===== src/rtl/if_fetch_unit.sv =====
// IF-stage fetch unit.
//
// Holds the fetch PC (PCF), issues one instruction-memory request at a time
// over a req/gnt/rvalid handshake, and presents the returned instruction to
// the ID segment register until ID consumes it. Responses belonging to a
// fetch made stale by a redirect are dropped.
//
// Ports:
//   CPU_CLK      in   clock, rising-edge
//   CPU_RST      in   synchronous active-high reset
//   PC_In        in   next PC from the next-PC generator
//   Redirect     in   PC_In is a taken control-transfer target
//   StallF       in   ID cannot accept an instruction this cycle
//   PCF          out  PC of the instruction being fetched or held
//   imem_req     out  request valid
//   imem_addr    out  word-aligned request address
//   imem_gnt     in   memory accepts the request
//   imem_rvalid  in   response valid
//   imem_rdata   in   response instruction
//   InstrF       out  fetched instruction for PCF
//   InstrValidF  out  InstrF is valid

module if_fetch_unit #(
  parameter logic [31:0] RESET_PC = 32'h0000_0000
) (
  input  logic        CPU_CLK,
  input  logic        CPU_RST,
  input  logic [31:0] PC_In,
  input  logic        Redirect,
  input  logic        StallF,
  output logic [31:0] PCF,
  output logic        imem_req,
  output logic [31:0] imem_addr,
  input  logic        imem_gnt,
  input  logic        imem_rvalid,
  input  logic [31:0] imem_rdata,
  output logic [31:0] InstrF,
  output logic        InstrValidF
);

  localparam logic [31:0] Nop = 32'h0000_0013;

  typedef enum logic [1:0] {
    StIdle,
    StReq,
    StWait,
    StValid
  } state_e;

  state_e      state_q, state_d;
  logic [31:0] pcf_q, pcf_d;
  logic [31:0] instr_q, instr_d;
  logic        valid_q, valid_d;
  // Set when the outstanding request was issued for a PC that has since been
  // redirected away; its response must be thrown away.
  logic        drop_q, drop_d;

  always_ff @(posedge CPU_CLK) begin
    if (CPU_RST) begin
      state_q <= StIdle;
      pcf_q   <= RESET_PC;
      instr_q <= Nop;
      valid_q <= 1'b0;
      drop_q  <= 1'b0;
    end else begin
      state_q <= state_d;
      pcf_q   <= pcf_d;
      instr_q <= instr_d;
      valid_q <= valid_d;
      drop_q  <= drop_d;
    end
  end

  always_comb begin
    state_d = state_q;
    pcf_d   = pcf_q;
    instr_d = instr_q;
    valid_d = valid_q;
    drop_d  = drop_q;

    unique case (state_q)
      StIdle: begin
        state_d = StReq;
        if (Redirect) pcf_d = PC_In;
      end

      StReq: begin
        if (Redirect) pcf_d = PC_In;
        if (imem_gnt) begin
          state_d = StWait;
          // The old address was accepted in the same cycle as the redirect.
          if (Redirect) drop_d = 1'b1;
        end
      end

      StWait: begin
        if (Redirect) pcf_d = PC_In;
        if (imem_rvalid) begin
          if (drop_q || Redirect) begin
            drop_d  = 1'b0;
            state_d = StReq;
          end else begin
            instr_d = imem_rdata;
            valid_d = 1'b1;
            state_d = StValid;
          end
        end else if (Redirect) begin
          drop_d = 1'b1;
        end
      end

      StValid: begin
        // A redirect overrides a stall: the held instruction is now stale.
        if (Redirect || !StallF) begin
          pcf_d   = PC_In;
          valid_d = 1'b0;
          state_d = StReq;
        end
      end

      default: state_d = StIdle;
    endcase
  end

  assign imem_req    = (state_q == StReq);
  assign imem_addr   = {pcf_q[31:2], 2'b00};
  assign PCF         = pcf_q;
  assign InstrF      = instr_q;
  assign InstrValidF = valid_q;

endmodule


===== config.mk =====
export PLATFORM = asap7
export DESIGN_NAME = if_fetch_unit
export DESIGN_NICKNAME = d
export VERILOG_FILES = /design/src/rtl/if_fetch_unit.sv
export SDC_FILE = /design/constraint.sdc
export NUM_CORES = 1
export LEC_CHECK = 0
export BUFFER_PORTS_ARGS = -buffer_cell BUFx4_ASAP7_75t_R
export CELL_PAD_IN_SITES_DETAIL_PLACEMENT = 0
export CELL_PAD_IN_SITES_GLOBAL_PLACEMENT = 1
export CORE_MARGIN = 1
export CORE_UTILIZATION = 36
export CORNER = WC
export CTS_CLUSTER_SIZE = 12
export DETAILED_ROUTE_END_ITERATION = 10
export GPL_TIMING_DRIVEN = 1
export HOLD_SLACK_MARGIN = 10.0
export PLACE_DENSITY_LB_ADDON = 0.1
export SYNTH_ARGS = -nofsm -noshare
export SYNTH_HDL_FRONTEND = slang
export SYNTH_SLANG_ARGS = --single-unit

===== constraint.sdc =====
# times in ps, capacitances in fF
create_clock -name CPU_CLK -period 472 [get_ports CPU_CLK]
set_input_delay 70.8 -clock CPU_CLK [delete_from_list [all_inputs] [get_ports CPU_CLK]]
set_output_delay 70.8 -clock CPU_CLK [all_outputs]
set_load 10 [all_outputs]

# After elaboration in Yosys (flattened, before gate mapping)
# Index checks and enable logic that the tools add are counted.
# word_totals
word_cells	44
output_inout_bits	98
regBits	68
# classes
bitwise_logic	1
muxes	17
n_reduce_logical	12
eq_ne	9
# ops
op	count
2-to-1 mux 32 bit	2
case mux 32 bit (2 select lines)	1
AND reduction 3 bit	3
2-to-1 mux 2 bit	4
case mux 2 bit (4 select lines)	1
2-to-1 mux 1 bit	7
inequality test 2 bit, second input constant	3
equality test 2 bit, second input constant	2
inequality test 2 x 1 -> 1 bit, second input constant	2
case mux 1 bit (2 select lines)	2
AND reduction 4 bit	1
nonzero test 2 bit	2
inequality test 3 bit, second input constant	1
OR reduction 3 bit	1
equality test 2 x 1 -> 1 bit, second input constant	1
zero test 2 bit	1
logical OR 1 bit	2
AND reduction 2 bit	1
zero test 1 bit	1
NOT 1 bit	1

# Logic depth before layout (Yosys ltp)
# Gate-level depths: netlist (run 1).
# logic_depth
ltp_word	4
ltp_mapped	7
ltp_nobuf	4

# Worst setup path before layout (run 1)
# No wires, ideal clock.
# synth_path
path_type	register -> register
from	reg state_q[1]
to	reg pcf_q[30] (netlist: PCF[30])
synth_period_minus_slack_ps	369.8
path_buffers	2
required_time_ps	444.4
path_slack_ps	102.2
t_arrival_ps	342.2
path_stages_with_launch	6
cell_sequence	DFFHQNx1 NOR2x1 AOI21x1 BUFx2 OA211x2 BUFx2
# synth_via
elab_chain_cells	4
# synth_rtl
element	line_no	text
start, declared	50	state_e state_q, state_d;
start signal, assigned	60	state_q <= StIdle;
start signal, assigned	66	state_q <= state_d;
equality test 2 x 1 -> 1 bit (tied with other cells)	81	unique case (state_q)
OR reduction 3 bit (no source line)	--	
inequality test 2 x 1 -> 1 bit (no source line)	--	
AND reduction 2 bit (no source line)	--	
end signal, assigned	67	pcf_q <= pcf_d;
end, declared	51	logic [31:0] pcf_q, pcf_d;
# Parallel ways exist; a longest one is shown, timed or not.
# A chain may end at the register's enable or synchronous reset.

# Worst setup path after layout (run 1)
# layout_path
from	reg state_q[1]
to	reg pcf_q[22] (netlist: PCF[22])
# The elaborated chain is that of the path after synthesis.

==> impl_metrics.tcl, run 1 <==
set metrics [dict create \
    reg2reg_depth 5 \
    p_sw_share_pct 31.6 \
    die-area_um2 183 \
    yosysTopAreaCell "DFFHQNx1" \
    clockRootBuffer "BUFx4" \
    routed_via_density 5.64 \
    drt_iter0_markers 41 \
    worst_pin_slew_ps 155 \
    syn_area_um2 47.9 \
    power.internal_w 0.000228 \
    worst_setup_path_end_kind "flop" \
    peakVddDrop_uv 1570 \
    min_delay_path_depth 3 \
    share_comb_of_total_power_pct 28.2 \
    seq_power_share_pct 43.6 \
    die_width_um 13.5 \
    ios 168 \
    vias 3168 \
    syn_inst 404 \
    grt.m2_usage_pct 13.6 \
    gp_congestion 0.527 \
    ys_ff_latch 68 \
    start_util_pct 36.8 \
    syn_area_per_cell_um2 0.119 \
    cp.arrival_ps 477 \
    cts_hold_buf 1 \
    m2_length_um 363 \
    post-route-util_pct 45.9 \
    core_um2 130 \
    gr-max-usage-layer "M2" \
    ys_seq_area_share_pct 41.4 \
    synth_ff_type "DFFHQNx1" \
    drt-total-wl_um 932 \
    wl_per_cell_um 1.66 \
    drive_gt1_share_pct 54.6 \
    cts.path.max_buffers 2 \
    worstSkewPairLatency_ps 89 \
    clock_sink_count 68 \
    clk_pin_slew_worst_paths_ps 31 \
    synth_common_cells "INVx1 (71), DFFHQNx1 (68), NAND2x1 (64)" \
    p_switching_w 0.000106 \
    worst-setup-path-type "reg -> reg" \
    portBuffers 165 \
    yosysUniqueCellTypes 19 \
    hold_viol 0 \
    yosys_warnings 1 \
    grt_max_degree 66 \
    die_y_um 13.5 \
    period_minus_slack_ps 393 \
    finalMaxSlewViolations 0 \
    diodes 0 \
    synth.most_common_cell "INVx1" \
    route.m3.wl_um 347 \
    cp.required_ps 556 \
    rsz0062_at_grt "false" \
    worstHoldPathType "in -> reg" \
    ant_nets 0 \
    globalRoutem3Util_pct 10.1 \
    cts_made_buffers 9 \
    critPathLaunchType "flop" \
    grt_pass1_wl_um 1490 \
    cts_setup_buffers 0 \
    grtUsagem4_pct 4.20 \
    wl_m4_um 129 \
    final-setup-viol-count 0 \
    synth_area_leaders "DFFHQNx1 (41%), OA211x2 (15%), NAND2x1 (12%)" \
    rows 42 \
    dpl.hpwl_um 705 \
    finClkSkew_ps 4.53 \
    netlist.area_leader.share_pct 41.4 \
    area_delta_synth_final_pct 25.0 \
    max_slew_margin_pct 51.6 \
    timing.hold.ws_ps 31.2 \
    final_nets 543 \
    grt_pass1_vias 3217 \
    route.detailed.drc 0 \
    first_pass_iters 3 \
    finalCritPeriodShare_pct 83.2 \
    overflow 0 \
    powerDensity_nw_per_um2 5590 \
    outcome "complete, no violations" \
    cap_viol_max_count 0 \
    cts_tree "built" \
    power.leakage_nw 901 \
    critPathMaxFanout 34 \
    postCtsResizedCells 0 \
    max_freq_mhz 2550 \
    grt_use_total_pct 6.46 \
    synth-async-reset-ratio_pct 0 \
    ctsHtreeMaxLevel 3 \
    setup_tns_ps 0 \
    clockPowerShare_pct 28.2 \
]
[final timing paths]
path	startpoint	endpoint	slack [ps]
worst min register to register	InstrValidF	InstrValidF	103
worst max-delay path	state_q[1]	PCF[22]	79
worst min-delay path	CPU_RST	state_q[1]	31
worst max register to register	state_q[1]	PCF[22]	79
[area by class of cell]
type	instances	area, µm²
Clock buffer	16	1.74
Fill cell	680	70.5
Inverter	71	3.12
Multi-Input combinational cell	151	15.3
Sequential cell	68	19.8
Tap cell	84	2.45
Tie cell	2	0.0875
Timing Repair Buffer	170	17.4
[worst max-delay path: stages, from the launching register on]
cell and delay, ps:
DFFHQNx1 112, NOR2x1 37, AOI21x1 74, BUFx6f 75, NAND2x1 20, OA211x2 56
[flip-flops by register name (all words and copies together) (netlist names)]
name         flops
state_q          2
InstrValidF      1
drop_q           1
InstrF          32
PCF             32
[per-stage QoR]
step	total power, W	area [µm²]	setup WS, ps	instances
6_report	0.000335	59.9	79.4	562
5_1_grt	0.000345	59.9	59.4	562
4_1_cts	0.000338	59.9	78.9	562
3_5_place_dp	0.000246	58.1	81.8	545
3_3_place_gp	0.000245	58.1	90.2	545
2_1_floorplan	0.000226	48.0	102	405
[routing by layer]
layer  vias up  part of all wire [%]
M7           -                     0
M6           0                     0
M5           4                   9.8
M4          99                    14
M3         220                    37
M2        1538                    39
M1        1307                     -
[cells in the final DEF (no fill, tap or decap), types with 3 or more instances in the layout]
cell type  count
AO21x1         4
BUFx2          5
BUFx4        174
DFFHQNx1      68
INVx1         70
NAND2x1       64
NOR2x1         3
OA211x2       62
OA21x2         5
OR2x2          5
[logic make-up after synthesis]
kind of cell / Yosys count / share of synthesized area [%]
AND/OR/NAND/NOR: 78 / 14.4
buffers and inverters: 184 / 26.7
AO/OA/AOI/OAI: 73 / 17.4
flip-flops: 68 / 41.4
other: 1 / 0.0912
[power by group through the flow]
stage	combinational (W)	clock, W	sequential, W
final	0.0000943	0.0000943	0.000146
after global routing	0.0000975	0.000101	0.000146
after CTS	0.0000951	0.0000967	0.000146
after detailed placement	0.0000948	0	0.000151
after global placement	0.0000944	0	0.000151
after floorplan	0.0000756	0	0.000150
(Power assumes the default switching activity.)
==> inputs of run 2 (changes only) <==
- ABC_AREA: default -> 1
- CORE_UTILIZATION: 36 -> 33
- clock period: 472 -> 340 ps (I/O delays scaled with it)
==> impl_metrics.tcl, run 2 <==
set metrics [dict create \
    gp_congestion 0.542 \
    post-route-util_pct 50.3 \
    hold_start "PC_In[20]" \
    cts_made_buffers 9 \
    grt_max_degree 36 \
    critPathLaunchType "flop" \
    stdcell_count 711 \
    max_slew_margin_pct 49.6 \
    finClkSkew_ps 5.75 \
    start_util_pct 34.0 \
    reg2reg_from "state_q[1]" \
    dpl.hpwl_um 815 \
    critPathMaxFanout 7 \
    die_y_um 14.2 \
    routed_via_density 5.36 \
    first_pass_iters 3 \
    synth.most_common_cell "INVx1" \
    diodes 0 \
    power.leakage_nw 1030 \
    hold_viol 0 \
    final_cell_mix "BUFx4 (173), INVx1 (103), BUFx2 (75), DFFHQNx1 (68), AOI21x1 (67)" \
    yosysUniqueCellTypes 20 \
    timing.hold.ws_ps 23.8 \
    final_nets 688 \
    multiInputGateArea_um2 19.6 \
    r2r_end "PCF[28]" \
    die-area_um2 201 \
    route.detailed.drc 0 \
    worstHoldPathType "in -> reg" \
    clk_pin_slew_worst_paths_ps 32 \
    setup_tns_ps 0 \
    drt-total-wl_um 1070 \
    syn_inst 413 \
    worst_setup_path_end_kind "flop" \
    r2r_slack_ps 6 \
    yosysTopAreaCell "DFFHQNx1" \
    powerDensity_nw_per_um2 7030 \
    syn_area_per_cell_um2 0.118 \
    ant_nets 0 \
    netlist.area_leader.share_pct 40.6 \
    final_common_cell "BUFx4" \
    finalCritPeriodShare_pct 98.1 \
    final_cell_area_um2 72.3 \
    drive_gt1_share_pct 44.6 \
    synth_ff_type "DFFHQNx1" \
    cp.required_ps 409 \
    core_um2 144 \
    yosys_warnings 1 \
    grt_pass1_wl_um 1740 \
    syn_area_um2 48.8 \
    synth_area_leaders "DFFHQNx1 (41%), AOI21x1 (16%), INVx1 (9.3%)" \
    dpl.cell_count 625 \
    portBuffers 165 \
    ys_ff_latch 68 \
    cts_tree "built" \
    worst_pin_slew_ps 161 \
    worstSkewPairLatency_ps 90 \
    die_width_um 14.2 \
    rows 44 \
    finalMaxSlewViolations 0 \
    min_to "PCF[20]" \
    drt_iter0_markers 42 \
    peakVddDrop_uv 1950 \
    max_freq_mhz 3000 \
    wl_per_cell_um 1.50 \
    grt_use_total_pct 6.87 \
    ys_seq_area_share_pct 40.6 \
    vias 3814 \
    worst-setup-path-type "reg -> reg" \
    clock_sink_count 68 \
    place_area_um2 65.1 \
    ios 168 \
    reg2reg_depth 6 \
    cap_viol_max_count 0 \
    ctsHtreeMaxLevel 3 \
    outcome "complete, no violations" \
    synth-async-reset-ratio_pct 0 \
    overflow 0 \
    nFillCells 797 \
    clockRootBuffer "BUFx4" \
    grt_pass1_vias 4076 \
    synth_common_cells "INVx1 (104), DFFHQNx1 (68), AOI21x1 (67)" \
    rsz0062_at_grt "true" \
    regArea_um2 19.8 \
    min_delay_path_depth 4 \
    cts.path.max_buffers 2 \
    cp.arrival_ps 403 \
    final-setup-viol-count 0 \
    area_delta_synth_final_pct 48.1 \
    period_minus_slack_ps 334 \
]
## run 2: changes by cell type in the layout (fill, tap and decap cells not counted), moves of 4 or more
cell,change
AO21x1,+26
AOI21x1,+65
BUFx2,+70
BUFx6f,+5
INVx1,+33
NAND2x1,-34
NAND2x2,+4
OA211x2,-62
OA21x2,-4
OAI21x1,+38
OR2x2,-5
## run 2: cell families after synthesis
family | count (synthesis) | synth area share, %
flip-flops | 68 | 40.6
other | 1 | 0.0896
AND/OR/NAND/NOR | 45 | 9.08
AO/OA/AOI/OAI | 137 | 30.9
buffers and inverters | 162 | 19.4
## run 2: how the worst max path moves through the flow
stage / startpoint / to / slack, ps / cells past startpoint
floorplan: state_q[0] / InstrF[0] / -7 / 7
global placement: state_q[1] / PCF[14] / 20 / 5
detailed placement: state_q[1] / PCF[14] / 14 / 5
CTS: state_q[1] / PCF[20] / 2 / 6
global route: state_q[1] / PCF[28] / -11 / 6
finish: state_q[1] / PCF[28] / 6 / 6
## run 2: area by class of cell
type                            count  area share (%)
Clock buffer                       16            2.34
Inverter                          107            6.60
Timing Repair Buffer              248            32.9
Sequential cell                    68            27.4
Tap cell                           88            3.55
Tie cell                            2           0.121
Multi-Input combinational cell    182            27.1
## run 2: through the flow
stage	power [W]	worst slack (ps)
final	0.000508	6.32
after global routing	0.000525	-11.0
after CTS	0.000513	1.54
after detailed placement	0.000375	14.3
after global placement	0.000374	19.5
after floorplan	0.000330	-7.18
## run 2: routing by layer
layer | vias up | routed length [µm] | global-route usage, %
M1 | 1627 | - | -
M2 | 1883 | 395 | 13.2
M3 | 210 | 459 | 12.9
M4 | 94 | 129 | 3.91
M5 | 0 | 81 | 3.97
M6 | 0 | 0 | 0
M7 | - | 0 | 0
## run 2: what timing repair did
action | CTS | global route
hold buffers | 66 | 0
setup buffers | 3 | 1
cloned | 0 | 0
resized for setup | 4 | 7
setup endpoints to repair | 1 | 47
endpoints found under the hold margin | 65 | 0
## run 2: power breakdown
| group | internal [W] | leakage, nW | switching, W | total, W |
|---|---|---|---|---|
| clock network | 0.0000658 | 27.6 | 0.0000619 | 0.000128 |
| registers | 0.000199 | 185 | 0.00000354 | 0.000203 |
| logic | 0.0000659 | 819 | 0.000111 | 0.000178 |
| total | 0.000331 | 1030 | 0.000177 | 0.000508 |
## run 2: critical path, cell delays in order, from the launching register on
cell and delay [ps]:
DFFHQNx1 90, BUFx2 48, NOR2x1 24, AO21x2 46, BUFx2 54, OAI21x1 24
AOI21x1 25
==> inputs of run 3 (changes only) <==
- ABC_AREA: 1 -> default
- CORE_UTILIZATION: 33 -> 32
==> impl_metrics.tcl, run 3 (synthesized netlist as in run 1, its figures left out) <==
set metrics [dict create \
    drt_iter0_markers 60 \
    worstHoldPathType "in -> reg" \
    powerDensity_nw_per_um2 7140 \
    final_cell_mix "BUFx4 (177), INVx1 (69), DFFHQNx1 (68), BUFx2 (65), OA211x2 (62)" \
    power.leakage_nw 1060 \
    rsz0062_at_grt "true" \
    post-route-util_pct 47.0 \
    grt_pass1_vias 3326 \
    vias 3528 \
    drive_gt1_share_pct 66.0 \
    place_area_um2 59.5 \
    area_delta_synth_final_pct 45.4 \
    core_um2 148 \
    max_slew_margin_pct 77.1 \
    critPathLaunchType "flop" \
    worst_pin_slew_ps 73.2 \
    die_width_um 14.2 \
    worst_setup_path_end_kind "flop" \
    setup_ws_ps -16.9 \
    cp.required_ps 412 \
    cp.arrival_ps 429 \
    overflow 0 \
    rows 45 \
    cts_tree "built" \
    violations "setup timing" \
    worst-setup-path-type "reg -> reg" \
    gp_congestion 0.535 \
    pre_cts_ws_ps -5.39 \
    final_cell_area_um2 69.7 \
    start_util_pct 32.3 \
    cts_made_buffers 9 \
    diodes 0 \
    finalMaxSlewViolations 0 \
    die_y_um 14.2 \
    grt_pass1_wl_um 1510 \
    critPathMaxFanout 7 \
    portBuffers 165 \
    final_nets 627 \
    max_freq_mhz 2800 \
    clock_sink_count 68 \
    final_common_cell "BUFx4" \
    cts.path.max_buffers 2 \
    clockRootBuffer "BUFx4" \
    route.detailed.drc 0 \
    finalCritPeriodShare_pct 105 \
    period_minus_slack_ps 357 \
    drt-total-wl_um 1050 \
    nFillCells 772 \
    die-area_um2 203 \
    ant_nets 0 \
    clk_pin_slew_worst_paths_ps 32 \
    hold_viol 0 \
    dpl.hpwl_um 735 \
    timing.hold.ws_ps 18.8 \
    cap_viol_max_count 0 \
    ctsHtreeMaxLevel 3 \
    ios 168 \
    final-setup-viol-count 61 \
    grt_max_degree 29 \
    outcome "finished with violations" \
    grt_use_total_pct 6.03 \
    routed_via_density 5.41 \
    peakVddDrop_uv 1640 \
    first_pass_iters 3 \
    finClkSkew_ps 4.82 \
    worstSkewPairLatency_ps 91 \
    wl_per_cell_um 1.60 \
]
run 3: cell types whose count changed in the layout (fill, tap and decap cells not counted), sizes merged, moves of 5 or more:
cell   previous run  this run
AO21             31         4
AOI21            67         2
INV             107        73
NAND2            34        64
OA211             0        62
OAI21            38         0
OR2               0         5
run 3: path summary, 6_finish.rpt:
kind	from	cells after the start	slack (ps)	end
worst min register to register	InstrValidF	2	103	InstrValidF
worst min-delay path	imem_rdata[22]	2	19	InstrF[22]
worst max register to register	state_q[1]	5	-17	InstrF[11]
worst max-delay path	state_q[1]	5	-17	InstrF[11]
run 3: stage by stage:
stage               instances  TNS, ps  power (W)
finish                    652     -601   0.000498
CTS                       588     -672   0.000484
global route              652    -1396   0.000514
global placement          565    -10.4   0.000343
floorplan                 405    -1460   0.000314
detailed placement        565    -74.2   0.000343
run 3: final cells by class:
cell class / instances / area, µm² / share of cell area [%]
repair buffers: 254 / 25.5 / 36.5
flip-flops and latches: 68 / 19.8 / 28.4
multi-input cells: 151 / 16.7 / 24.0
inverters: 71 / 3.13 / 4.50
well taps: 90 / 2.62 / 3.76
clock buffers: 14 / 1.72 / 2.47
clock inverters: 2 / 0.146 / 0.209
tie cells: 2 / 0.0875 / 0.125
run 3: critical path: stages (launching register included):
cell and delay (ps):
DFFHQNx1 86, BUFx3 35, OR5x2 99, BUFx4f 54, NAND2x1 20, OA211x2 41
run 3: what timing repair did:
item	CTS	global route
endpoints found under the setup margin	8	66
setup buffers	3	1
gates cloned	2	6
gates resized for setup	21	42
pin swaps	1	23
hold buffers	2	57
hold endpoints to repair	5	57
run 3: layer usage:
metal  global-route usage (%)  wire length (µm)  part of all wire (%)  up-vias
M1                          -                 -                     -     1475
M2                       12.0               380                    36     1750
M3                       9.42               444                    42      208
M4                       4.65               145                    14       95
M5                       4.29                74                   7.1        0
M6                          0                 0                     0        0
M7                          0                 0                     0        -
run 3: power breakdown:
group / total [W] / internal [W] / switching, W
clock: 0.000140 / 0.0000742 / 0.0000658
combinational: 0.000154 / 0.0000676 / 0.0000860
sequential: 0.000204 / 0.000196 / 0.00000734
total: 0.000498 / 0.000338 / 0.000159
